## src/rtl/bus_arbiter_pkg.sv

```systemverilog
// bus_arbiter_pkg
// Shared definitions for the two-master peripheral bus arbiter:
//   XLEN / BUS_WIDTH / BUS_ACC_CNT : default bus geometry
//   BUS_ARB_M0 / BUS_ARB_M1        : owner encodings for master 0 / master 1
//   arb_state_t                    : arbitration FSM states
//   pick_winner()                  : arbitration decision between two requesters
package bus_arbiter_pkg;

    localparam int XLEN        = 32;
    localparam int BUS_WIDTH   = 32;
    localparam int BUS_ACC_CNT = 4;

    localparam logic BUS_ARB_M0 = 1'b0;
    localparam logic BUS_ARB_M1 = 1'b1;

    typedef enum logic {
        ST_IDLE = 1'b0,
        ST_BUSY = 1'b1
    } arb_state_t;

    // With rr_en set, contention goes to the master that did not win the
    // previous contention; otherwise master 0 always wins.
    function automatic logic pick_winner(input logic avail0,
                                         input logic avail1,
                                         input logic last_grant,
                                         input logic rr_en);
        logic win;
        if (avail0 && avail1)
            win = rr_en ? ~last_grant : BUS_ARB_M0;
        else
            win = avail0 ? BUS_ARB_M0 : BUS_ARB_M1;
        return win;
    endfunction

endpackage

```

## src/rtl/bus_arbiter_if.sv

```systemverilog
// bus_arbiter_if
// One femto bus channel (request fields + response). Used for each master
// port and for the downstream port of the arbiter.
//   addr/w_rb/acc/wdata/req : request, driven by the requester side
//   rdata/resp/fault        : response, driven by the responder side
// Modports:
//   master : requester view (drives request, receives response)
//   slave  : responder view (receives request, drives response)
interface bus_arbiter_if
    import bus_arbiter_pkg::*;
#(
    parameter int ADDR_W = XLEN,
    parameter int DATA_W = BUS_WIDTH,
    parameter int ACC_W  = $clog2(BUS_ACC_CNT)
);
    logic [ADDR_W-1:0] addr;
    logic              w_rb;
    logic [ACC_W-1:0]  acc;
    logic [DATA_W-1:0] wdata;
    logic              req;
    logic [DATA_W-1:0] rdata;
    logic              resp;
    logic              fault;

    modport master (
        output addr, w_rb, acc, wdata, req,
        input  rdata, resp, fault
    );

    modport slave (
        input  addr, w_rb, acc, wdata, req,
        output rdata, resp, fault
    );
endinterface

```

## src/rtl/bus_req_slot.sv

```systemverilog
// bus_req_slot
// Per-master capture slot: buffers one pulsed request until it is granted
// and flags requests that arrive while the master already has one pending
// or outstanding.
// Ports:
//   clk, rst                   : clock, synchronous active-high reset
//   req, addr, w_rb, acc, wdata: incoming request pulse and fields
//   busy                       : this master's transaction is outstanding
//   grant                      : the arbiter takes the request this cycle
//   avail                      : a request is available (stored or bypass)
//   viol                       : protocol violation, request dropped
//   sel_*                      : fields of the available request
module bus_req_slot
    import bus_arbiter_pkg::*;
#(
    parameter int ADDR_W = XLEN,
    parameter int DATA_W = BUS_WIDTH,
    parameter int ACC_W  = $clog2(BUS_ACC_CNT)
)(
    input  logic              clk,
    input  logic              rst,
    input  logic              req,
    input  logic [ADDR_W-1:0] addr,
    input  logic              w_rb,
    input  logic [ACC_W-1:0]  acc,
    input  logic [DATA_W-1:0] wdata,
    input  logic              busy,
    input  logic              grant,
    output logic              avail,
    output logic              viol,
    output logic [ADDR_W-1:0] sel_addr,
    output logic              sel_w_rb,
    output logic [ACC_W-1:0]  sel_acc,
    output logic [DATA_W-1:0] sel_wdata
);
    logic              pend;
    logic [ADDR_W-1:0] addr_q;
    logic              w_rb_q;
    logic [ACC_W-1:0]  acc_q;
    logic [DATA_W-1:0] wdata_q;

    assign viol  = req & (pend | busy);
    assign avail = pend | (req & ~viol);

    // A fresh request is offered directly (bypass) so an idle bus issues it
    // on the next cycle without first going through the slot.
    assign sel_addr  = pend ? addr_q  : addr;
    assign sel_w_rb  = pend ? w_rb_q  : w_rb;
    assign sel_acc   = pend ? acc_q   : acc;
    assign sel_wdata = pend ? wdata_q : wdata;

    always_ff @(posedge clk) begin
        if (rst)
            pend <= 1'b0;
        else if (grant)
            pend <= 1'b0;   // a bypassed request granted the same cycle is consumed
        else if (req && !viol)
            pend <= 1'b1;
    end

    always_ff @(posedge clk) begin
        if (req && !viol && !grant) begin
            addr_q  <= addr;
            w_rb_q  <= w_rb;
            acc_q   <= acc;
            wdata_q <= wdata;
        end
    end
endmodule

```

## src/rtl/bus_arbiter.sv

```systemverilog
// bus_arbiter
// Shares the femto peripheral bus between master 0 (core) and master 1
// (e.g. DMA). One transaction is outstanding downstream at a time; the
// response and fault are routed back to the owning master.
// Ports:
//   clk, rst : clock, synchronous active-high reset
//   m0, m1   : master channels (slave modport: requests in, responses out)
//   s        : downstream channel (master modport: registered request out)
// Configuration:
//   BUS_ARB_RR_EN defined   : round-robin on contention (m0 first after reset)
//   BUS_ARB_RR_EN undefined : fixed priority, m0 always wins
module bus_arbiter
    import bus_arbiter_pkg::*;
#(
    parameter int ADDR_W = XLEN,
    parameter int DATA_W = BUS_WIDTH,
    parameter int ACC_W  = $clog2(BUS_ACC_CNT)
)(
    input  logic          clk,
    input  logic          rst,
    bus_arbiter_if.slave  m0,
    bus_arbiter_if.slave  m1,
    bus_arbiter_if.master s
);
    arb_state_t state, state_nxt;
    logic       owner, owner_nxt;

    logic              avail0, avail1, viol0, viol1;
    logic              busy0, busy1, grant0, grant1, grant_any;
    logic              winner, arb_en, done, flt_exit;
    logic [ADDR_W-1:0] sel0_addr, sel1_addr;
    logic              sel0_w_rb, sel1_w_rb;
    logic [ACC_W-1:0]  sel0_acc, sel1_acc;
    logic [DATA_W-1:0] sel0_wdata, sel1_wdata;

    logic [ADDR_W-1:0] s_addr_q;
    logic              s_w_rb_q;
    logic [ACC_W-1:0]  s_acc_q;
    logic [DATA_W-1:0] s_wdata_q;
    logic              s_req_q;

    bus_req_slot #(.ADDR_W(ADDR_W), .DATA_W(DATA_W), .ACC_W(ACC_W)) u_slot0 (
        .clk(clk), .rst(rst),
        .req(m0.req), .addr(m0.addr), .w_rb(m0.w_rb), .acc(m0.acc), .wdata(m0.wdata),
        .busy(busy0), .grant(grant0),
        .avail(avail0), .viol(viol0),
        .sel_addr(sel0_addr), .sel_w_rb(sel0_w_rb), .sel_acc(sel0_acc), .sel_wdata(sel0_wdata)
    );

    bus_req_slot #(.ADDR_W(ADDR_W), .DATA_W(DATA_W), .ACC_W(ACC_W)) u_slot1 (
        .clk(clk), .rst(rst),
        .req(m1.req), .addr(m1.addr), .w_rb(m1.w_rb), .acc(m1.acc), .wdata(m1.wdata),
        .busy(busy1), .grant(grant1),
        .avail(avail1), .viol(viol1),
        .sel_addr(sel1_addr), .sel_w_rb(sel1_w_rb), .sel_acc(sel1_acc), .sel_wdata(sel1_wdata)
    );

    assign busy0 = (state == ST_BUSY) && (owner == BUS_ARB_M0);
    assign busy1 = (state == ST_BUSY) && (owner == BUS_ARB_M1);

    // Completion, or a decode fault reported alongside the downstream request.
    assign done     = (state == ST_BUSY) && s.resp;
    assign flt_exit = (state == ST_BUSY) && s_req_q && s.fault;

    // Arbitrate when idle, and also on the completion cycle so a waiting
    // request goes out back-to-back.
    assign arb_en    = !rst && ((state == ST_IDLE) || done);
    assign grant_any = arb_en && (avail0 || avail1);
    assign grant0    = grant_any && (winner == BUS_ARB_M0);
    assign grant1    = grant_any && (winner == BUS_ARB_M1);

`ifdef BUS_ARB_RR_EN
    logic last_grant;

    always_ff @(posedge clk) begin
        if (rst)
            last_grant <= BUS_ARB_M1;
        else if (grant_any && avail0 && avail1)
            last_grant <= winner;   // only contention moves the pointer
    end

    assign winner = pick_winner(avail0, avail1, last_grant, 1'b1);
`else
    assign winner = pick_winner(avail0, avail1, 1'b0, 1'b0);
`endif

    always_comb begin
        state_nxt = state;
        owner_nxt = owner;
        if (grant_any)
            owner_nxt = winner;
        case (state)
            ST_IDLE: begin
                if (grant_any)
                    state_nxt = ST_BUSY;
            end
            ST_BUSY: begin
                if (done)
                    state_nxt = grant_any ? ST_BUSY : ST_IDLE;
                else if (flt_exit)
                    state_nxt = ST_IDLE;
            end
            default: state_nxt = ST_IDLE;
        endcase
    end

    always_ff @(posedge clk) begin
        if (rst) begin
            state     <= ST_IDLE;
            owner     <= BUS_ARB_M0;
            s_req_q   <= 1'b0;
            s_addr_q  <= '0;
            s_w_rb_q  <= 1'b0;
            s_acc_q   <= '0;
            s_wdata_q <= '0;
        end else begin
            state   <= state_nxt;
            owner   <= owner_nxt;
            s_req_q <= grant_any;
            if (grant_any) begin
                s_addr_q  <= (winner == BUS_ARB_M0) ? sel0_addr  : sel1_addr;
                s_w_rb_q  <= (winner == BUS_ARB_M0) ? sel0_w_rb  : sel1_w_rb;
                s_acc_q   <= (winner == BUS_ARB_M0) ? sel0_acc   : sel1_acc;
                s_wdata_q <= (winner == BUS_ARB_M0) ? sel0_wdata : sel1_wdata;
            end
        end
    end

    assign s.req   = s_req_q;
    assign s.addr  = s_addr_q;
    assign s.w_rb  = s_w_rb_q;
    assign s.acc   = s_acc_q;
    assign s.wdata = s_wdata_q;

    // Responses are combinational pass-through; anything seen during reset
    // is suppressed.
    assign m0.rdata = s.rdata;
    assign m1.rdata = s.rdata;
    assign m0.resp  = !rst && busy0 && s.resp;
    assign m1.resp  = !rst && busy1 && s.resp;
    assign m0.fault = !rst && (viol0 || (busy0 && flt_exit));
    assign m1.fault = !rst && (viol1 || (busy1 && flt_exit));
endmodule

```

## src/flat_wrapper.sv

```systemverilog
// flat-port wrapper written by rule: the top's interface ports become plain ports
module bus_arbiter_flat import bus_arbiter_pkg::*;
#(
    parameter int ADDR_W = XLEN,
    parameter int DATA_W = BUS_WIDTH,
    parameter int ACC_W  = $clog2(BUS_ACC_CNT)
)
  (clk, rst, m0_addr, m0_w_rb, m0_acc, m0_wdata, m0_req, m0_rdata, m0_resp, m0_fault, m1_addr, m1_w_rb, m1_acc, m1_wdata, m1_req, m1_rdata, m1_resp, m1_fault, s_addr, s_w_rb, s_acc, s_wdata, s_req, s_rdata, s_resp, s_fault);
  bus_arbiter_if #(.ADDR_W(ADDR_W), .DATA_W(DATA_W), .ACC_W(ACC_W)) m0_i ();
  bus_arbiter_if #(.ADDR_W(ADDR_W), .DATA_W(DATA_W), .ACC_W(ACC_W)) m1_i ();
  bus_arbiter_if #(.ADDR_W(ADDR_W), .DATA_W(DATA_W), .ACC_W(ACC_W)) s_i ();
  input  logic clk;
  input  logic rst;
  input wire logic [$bits(m0_i.addr)-1:0] m0_addr;
  input wire logic [$bits(m0_i.w_rb)-1:0] m0_w_rb;
  input wire logic [$bits(m0_i.acc)-1:0] m0_acc;
  input wire logic [$bits(m0_i.wdata)-1:0] m0_wdata;
  input wire logic [$bits(m0_i.req)-1:0] m0_req;
  output wire logic [$bits(m0_i.rdata)-1:0] m0_rdata;
  output wire logic [$bits(m0_i.resp)-1:0] m0_resp;
  output wire logic [$bits(m0_i.fault)-1:0] m0_fault;
  input wire logic [$bits(m1_i.addr)-1:0] m1_addr;
  input wire logic [$bits(m1_i.w_rb)-1:0] m1_w_rb;
  input wire logic [$bits(m1_i.acc)-1:0] m1_acc;
  input wire logic [$bits(m1_i.wdata)-1:0] m1_wdata;
  input wire logic [$bits(m1_i.req)-1:0] m1_req;
  output wire logic [$bits(m1_i.rdata)-1:0] m1_rdata;
  output wire logic [$bits(m1_i.resp)-1:0] m1_resp;
  output wire logic [$bits(m1_i.fault)-1:0] m1_fault;
  output wire logic [$bits(s_i.addr)-1:0] s_addr;
  output wire logic [$bits(s_i.w_rb)-1:0] s_w_rb;
  output wire logic [$bits(s_i.acc)-1:0] s_acc;
  output wire logic [$bits(s_i.wdata)-1:0] s_wdata;
  output wire logic [$bits(s_i.req)-1:0] s_req;
  input wire logic [$bits(s_i.rdata)-1:0] s_rdata;
  input wire logic [$bits(s_i.resp)-1:0] s_resp;
  input wire logic [$bits(s_i.fault)-1:0] s_fault;
  assign m0_i.addr = m0_addr;
  assign m0_i.w_rb = m0_w_rb;
  assign m0_i.acc = m0_acc;
  assign m0_i.wdata = m0_wdata;
  assign m0_i.req = m0_req;
  assign m0_rdata = m0_i.rdata;
  assign m0_resp = m0_i.resp;
  assign m0_fault = m0_i.fault;
  assign m1_i.addr = m1_addr;
  assign m1_i.w_rb = m1_w_rb;
  assign m1_i.acc = m1_acc;
  assign m1_i.wdata = m1_wdata;
  assign m1_i.req = m1_req;
  assign m1_rdata = m1_i.rdata;
  assign m1_resp = m1_i.resp;
  assign m1_fault = m1_i.fault;
  assign s_addr = s_i.addr;
  assign s_w_rb = s_i.w_rb;
  assign s_acc = s_i.acc;
  assign s_wdata = s_i.wdata;
  assign s_req = s_i.req;
  assign s_i.rdata = s_rdata;
  assign s_i.resp = s_resp;
  assign s_i.fault = s_fault;
  bus_arbiter #(.ADDR_W(ADDR_W), .DATA_W(DATA_W), .ACC_W(ACC_W)) u_core (.clk(clk), .rst(rst), .m0(m0_i), .m1(m1_i), .s(s_i));
endmodule
```

## config.mk

```make
export PLATFORM = asap7
export DESIGN_NAME = bus_arbiter_flat
export DESIGN_NICKNAME = d
export VERILOG_FILES = /design/src/rtl/bus_arbiter_pkg.sv /design/src/rtl/bus_arbiter_if.sv /design/src/rtl/bus_req_slot.sv /design/src/rtl/bus_arbiter.sv /design/src/flat_wrapper.sv
export SDC_FILE = /design/constraint.sdc
export NUM_CORES = 1
export LEC_CHECK = 0
export BUFFER_PORTS_ARGS = -buffer_cell BUFx4_ASAP7_75t_R
export CORE_ASPECT_RATIO = 0.75
export CORE_MARGIN = 2
export CORE_UTILIZATION = 50
export CORNER = TC
export CTS_BUF_LIST = BUFx4_ASAP7_75t_R BUFx8_ASAP7_75t_R
export CTS_CLUSTER_DIAMETER = 25
export DETAILED_ROUTE_END_ITERATION = 8
export GPL_TIMING_DRIVEN = 0
export PLACE_DENSITY_LB_ADDON = 0.3
export RECOVER_POWER = 100
export SYNTH_ARGS = -nofsm -noshare
export SYNTH_HDL_FRONTEND = slang
export SYNTH_SLANG_ARGS = --single-unit
```

## constraint.sdc

```tcl
# times in ps, capacitances in fF
create_clock -name clk -period 250 [get_ports clk]
set_input_delay 37.5 -clock clk [delete_from_list [all_inputs] [get_ports clk]]
set_output_delay 37.5 -clock clk [all_outputs]
set_load 2 [all_outputs]
```

Word-level counts from Yosys, hierarchy flattened
Index checks and enable logic that the tools add are counted.
{ "totals": {"romBits": 0, "regBits": 206, "ramBits": 0, "elab_cells": 81, "latchBits": 0, "memories": 0} }
{ "op_classes": {"div": 0, "reduce_logical": 33, "bitwise": 13, "eq_ne": 0, "n_lt_le_gt_ge": 0, "muxes": 18, "n_mul": 0, "shift": 0, "add_sub_neg": 0} }
{ "op_table": {"columns": ["op", "count"], "rows": [
  ["2-to-1 mux 32 bit", 6],
  ["logical AND 1 bit", 22],
  ["2-to-1 mux 1 bit", 8],
  ["2-to-1 mux 2 bit", 3],
  ["logical NOT 1 bit", 5],
  ["inverter 1 bit", 5],
  ["AND 1 bit", 4],
  ["logical OR 1 bit", 4],
  ["OR 1 bit", 4],
  ["OR reduction 2 bit", 2],
  ["one-hot mux 1 bit (2 select lines)", 1]
]} }

Logic depth before layout (Yosys ltp)
{ "depth": {"ltp_word": 13, "depth_mapped": 8, "depth_no_buf": 5} }

Cells and area by module
A second synthesis with hierarchy kept.
{ "unflattened": {"hier_cells": 1452, "area_unflattened_um2": 162.771} }
{ "by_module_without_submodules": {"columns": ["module", "cells_each", "area_per_inst_um2", "n_inst", "seq_area_each_um2"], "rows": [
  ["bus_req_slot", 462, 53.027, 2, 19.829],
  ["bus_arbiter", 528, 56.716, 1, 20.412]
]} }

Least setup slack after synthesis
No wires, ideal clock.
{ "synth_timing": {"path_type": "register to register", "startpoint": "reg u_core.owner", "endpoint": "reg u_core.s_addr_q[22] (netlist: u_core.s.addr[22])", "synth_period_minus_slack_ps": 267.7, "setup_slack_ps": -17.7, "arrival_time_ps": 260.9, "stages_incl_launch_ff": 8, "required_ps": 243.2, "path_buffers": 2, "cell_sequence": "DFFHQNx1 > INVx1 > OA21x2 > OR3x1 > BUFx6f > BUFx6f > OR3x1 > OA211x2"} }
{ "synth_between": {"elab_chain_cells": 10} }
{ "synth_lines": {"columns": ["item", "line", "text"], "rows": [
  ["start: declaration", "bus_arbiter.sv:26", "logic owner, owner_nxt;"],
  ["start signal: assignment", "bus_arbiter.sv:118", "owner <= owner_nxt;"],
  ["inverter 1 bit", "bus_arbiter.sv:58", "assign busy0 = (state == ST_BUSY) && (owner == BUS_ARB_M0);"],
  ["logical AND 1 bit", "bus_arbiter.sv:58", null],
  ["OR 1 bit", "bus_req_slot.sv:42", "assign viol = req & (pend | busy);"],
  ["AND 1 bit", "bus_req_slot.sv:42", null],
  ["inverter 1 bit", "bus_req_slot.sv:43", "assign avail = pend | (req & ~viol);"],
  ["AND 1 bit", "bus_req_slot.sv:43", null],
  ["OR 1 bit", "bus_req_slot.sv:43", null],
  ["2-to-1 mux 1 bit / logical AND 1 bit (equally long branches)", "bus_arbiter_pkg.sv:31, bus_arbiter_pkg.sv:28", null],
  ["2-to-1 mux 1 bit", "bus_arbiter_pkg.sv:28", "if (avail0 && avail1)"],
  ["2-to-1 mux 32 bit", "bus_arbiter.sv:121", "s_addr_q <= (winner == BUS_ARB_M0) ? sel0_addr : sel1_addr;"],
  ["end signal: assignment", "bus_arbiter.sv:121", null],
  ["end: declaration", "bus_arbiter.sv:36", "logic [ADDR_W-1:0] s_addr_q;"]
]} }
Several ways; a longest one is shown, not always the timed one.
A chain may end at the register's enable or synchronous reset.

Worst setup path after layout
{ "layout_timing": {"startpoint": "reg u_core.owner", "endpoint": "reg u_core.s_wdata_q[8] (netlist: u_core.s.wdata[8])"} }
{ "layout_between": {"elab_chain_cells": 10} }
{ "layout_lines": {"columns": ["item", "line", "text"], "rows": [
  ["inverter 1 bit", "bus_arbiter.sv:58", null],
  ["logical AND 1 bit", "bus_arbiter.sv:58", null],
  ["OR 1 bit", "bus_req_slot.sv:42", null],
  ["AND 1 bit", "bus_req_slot.sv:42", null],
  ["inverter 1 bit", "bus_req_slot.sv:43", null],
  ["AND 1 bit", "bus_req_slot.sv:43", null],
  ["OR 1 bit", "bus_req_slot.sv:43", null],
  ["2-to-1 mux 1 bit / logical AND 1 bit (equally long branches)", "bus_arbiter_pkg.sv:31, bus_arbiter_pkg.sv:28", null],
  ["2-to-1 mux 1 bit", "bus_arbiter_pkg.sv:28", null],
  ["2-to-1 mux 32 bit", "bus_arbiter.sv:124", "s_wdata_q <= (winner == BUS_ARB_M0) ? sel0_wdata : sel1_wdata;"],
  ["end signal: assignment", "bus_arbiter.sv:124", null],
  ["end: declaration", "bus_arbiter.sv:39", "logic [DATA_W-1:0] s_wdata_q;"]
]} }
Several ways; a longest one is shown, not always the timed one.

==> impl_metrics.ini <==
[synthesis]
synth_area_um2 = 151.9
yosysSeqAreaShare_pct = 39.54
synth_cell_types = 21
ys_ff_latch = 206
yosysWarnings = 1
postSynthCellCount = 1284
synth_fp_nets = 1456
avgSynthCellArea_um2 = 0.1183

[global_routing]
grt_start_max_net_pins = 12
first_global_vias = 13500
overflow = 0
grt_first_pass_wirelength_um = 7345
grt_use_m4_pct = 4.524
use_m2_pct = 27.49
grt.busiest_layer = M2
use_m3_pct = 23.77
grt_util_all_layers_pct = 12.25

[cells_and_area]
fin_nets = 2132
n_antenna_cell = 0
final_core_util_pct = 78.76
final_cell_mix = BUFx2 (414), BUFx4 (281), AO21x1 (271), NOR2x1 (270), DFFHQNx1 (206)
synthToLayoutAreaGrowth_pct = 54.23
drive_gt1_share_pct = 51.35
final_common_cell = BUFx2

[detailed_routing]
vias = 14520
post_drt_wl_per_cell_um = 2.431
postRouteAntennaNets = 0
dr.first_iter.drc_count = 302
drc_errors = 0
firstDrtPassIters = 4
wl_um = 5054
viasPerCell = 6.985

[timing]
final.period_utilization_pct = 122.4
setup_ws_ps = -55.91
tns_ps = -6906
worstMarginPinSlew_ps = 66.52
timing_hold_violations_final = 0
rsz0062_at_grt = true
relSlewSlack_pct = 79.21
worst_clock_skew_ps = 6.404
finalCriticalPeriod_ps = 305.9
slew_violations = 0
max_freq_ghz = 3.269
setup_viol = 205

[worst_setup_path]
cp.arrival_ps = 395
critical_path_required_ps = 339
crit_path_max_incr_delay_ps = 65
crit_top_cell = BUFx12f
critPathKind = reg2reg
crit_slowest_cell = DFFHQNx1
worst-path-max-fanout = 8
start_kind = flip-flop
worstSetupEndpointType = flip-flop
crit_chain = BUFx3 -> OAI21x1 -> AND2x2 -> OR3x2 -> BUFx12f -> BUFx12f -> OR3x1 -> OA211x2

[clock_tree]
path_clk_slew_ps = 15
cts.path.max_buffers = 3
cts_buffers = 25
clk_latency_ps = 97
tritoncts = built
h-tree-depth = 1
root_buffer = BUFx4
clock-sinks = 206

[power]
power.density_nw_per_um2 = 15780
vdd_drop_max_mv = 5.087
total_power_w = 0.003699
p_leak_nw = 223.8

[die]
start_util_pct = 51.07
io_pins = 308
fp-row-count = 55
die_w_um = 24.13
core_um2 = 297.5
dieArea_um2 = 460.7
die_h_um = 19.10

[placement]
place.gp.congestion = 0.5652
dp_hpwl_um = 3332
dpl_worst_slack_ps = -56.97
portBuffers = 274

[worst_hold_path]
hold_path.class = in2reg

[run_status]
violations = negative setup slack
status = finished, violations left

[flow_run]
cap_violations = 0
==> final timing paths <==
check	depth (start not counted)	endpoint	slack [ps]	from
hold reg to reg	2	u_core.u_slot1.addr_q[20]$_DFFE_PP_	72	u_core.u_slot1.addr_q[20]$_DFFE_PP_
setup reg to reg	8	u_core.s.wdata[8]$_SDFFE_PP0P_	-56	u_core.owner$_SDFFE_PP0P_
setup / recovery	8	u_core.s.wdata[8]$_SDFFE_PP0P_	-56	u_core.owner$_SDFFE_PP0P_
hold / removal	4	u_core.u_slot0.addr_q[17]$_DFFE_PP_	4	m0_addr[17]
==> sequential cells by signal, summed over array words and instances, names as in the netlist, 32 cells and up <==
name                    flops
u_core.s.addr              32
u_core.s.wdata             32
u_core.u_slot0.addr_q      32
u_core.u_slot0.wdata_q     32
u_core.u_slot1.addr_q      32
u_core.u_slot1.wdata_q     32
==> critical path, delay by kind of cell (launching register included) <==
family          cells  cell delay [ps]
compound gates      2               48
buf+inv             3               77
flops               1               65
simple gates        3              100
==> logic make-up (layout without fill, tap and decap cells) <==
| kind of cell | after synthesis | count (layout) | synth area share, % |
|---|---|---|---|
| AND/OR/NAND/NOR | 489 | 489 | 28.18 |
| AO/OA/AOI/OAI | 347 | 347 | 21.48 |
| buffers and inverters | 242 | 927 | 10.81 |
| flip-flops | 206 | 206 | 39.54 |
==> layout make-up <==
| type | count | area [um2] |
|---|---|---|
| multi-input combinational | 836 | 79.77 |
| fill | 1355 | 63.19 |
| timing repair buffer | 653 | 62.83 |
| sequential | 206 | 60.07 |
| buffer | 165 | 19.70 |
| clock buffer | 36 | 5.497 |
| inverter | 73 | 3.251 |
| tap | 110 | 3.208 |
==> layer usage <==
layer	up-vias	wire length (um)
M1	5531	-
M2	7486	1741
M3	1239	2294
M4	263	710
M5	2	305
M6	0	2
M7	-	0
==> Yosys cell counts <==
library cell  number  area share [%]
OR4x1              1           0.067
AND2x2             5            0.29
BUFx2            138             6.6
BUFx3             22             1.3
DFFHQNx1         206              40
AO21x1           271              16
AND4x1             1           0.067
NOR2x1           341              20
OR2x2              2            0.12
OA211x2           70             5.4
OA31x2             1            0.14
INVx2              1           0.038
OA21x2             3            0.20
BUFx6f             6            0.58
OR3x1            136             7.8
BUFx4f             3            0.23
AND3x1             2            0.12
NAND2x1            1           0.058
OAI21x1            1           0.077
INVx1             72             2.1
AO32x1             1           0.077
==> metrics by stage <==
stage	hold slack [ps]	instances	cell area [um2]
after CTS	0.1790	2015	222.7
after detailed placement	71.07	1668	184.1
after global routing	-0.3887	2079	234.3
after floorplan	45.70	1284	153.0
final	4.366	2079	234.3
after global placement	70.86	1668	184.1
==> where the power goes <==
| part | internal [W] | leakage (nW) | switching, W |
|---|---|---|---|
| Clock | 0.000413 | 7.28 | 0.000340 |
| Sequential | 0.00136 | 47.3 | 0.000230 |
| Combinational | 0.000814 | 169 | 0.000538 |
| Total | 0.00259 | 224 | 0.00111 |
==> repair_timing <==
| item | in CTS | in global routing |
|---|---|---|
| pin swaps | 57 | 18 |
| hold buffers | 271 | 47 |
| gates cloned | 19 | 9 |
| endpoints found under the hold margin | 136 | 47 |
| gates resized for setup | 202 | 119 |
| setup endpoints to repair | 207 | 209 |
| setup buffers | 23 | 14 |
Note: power is estimated with default switching activity, not from simulation.
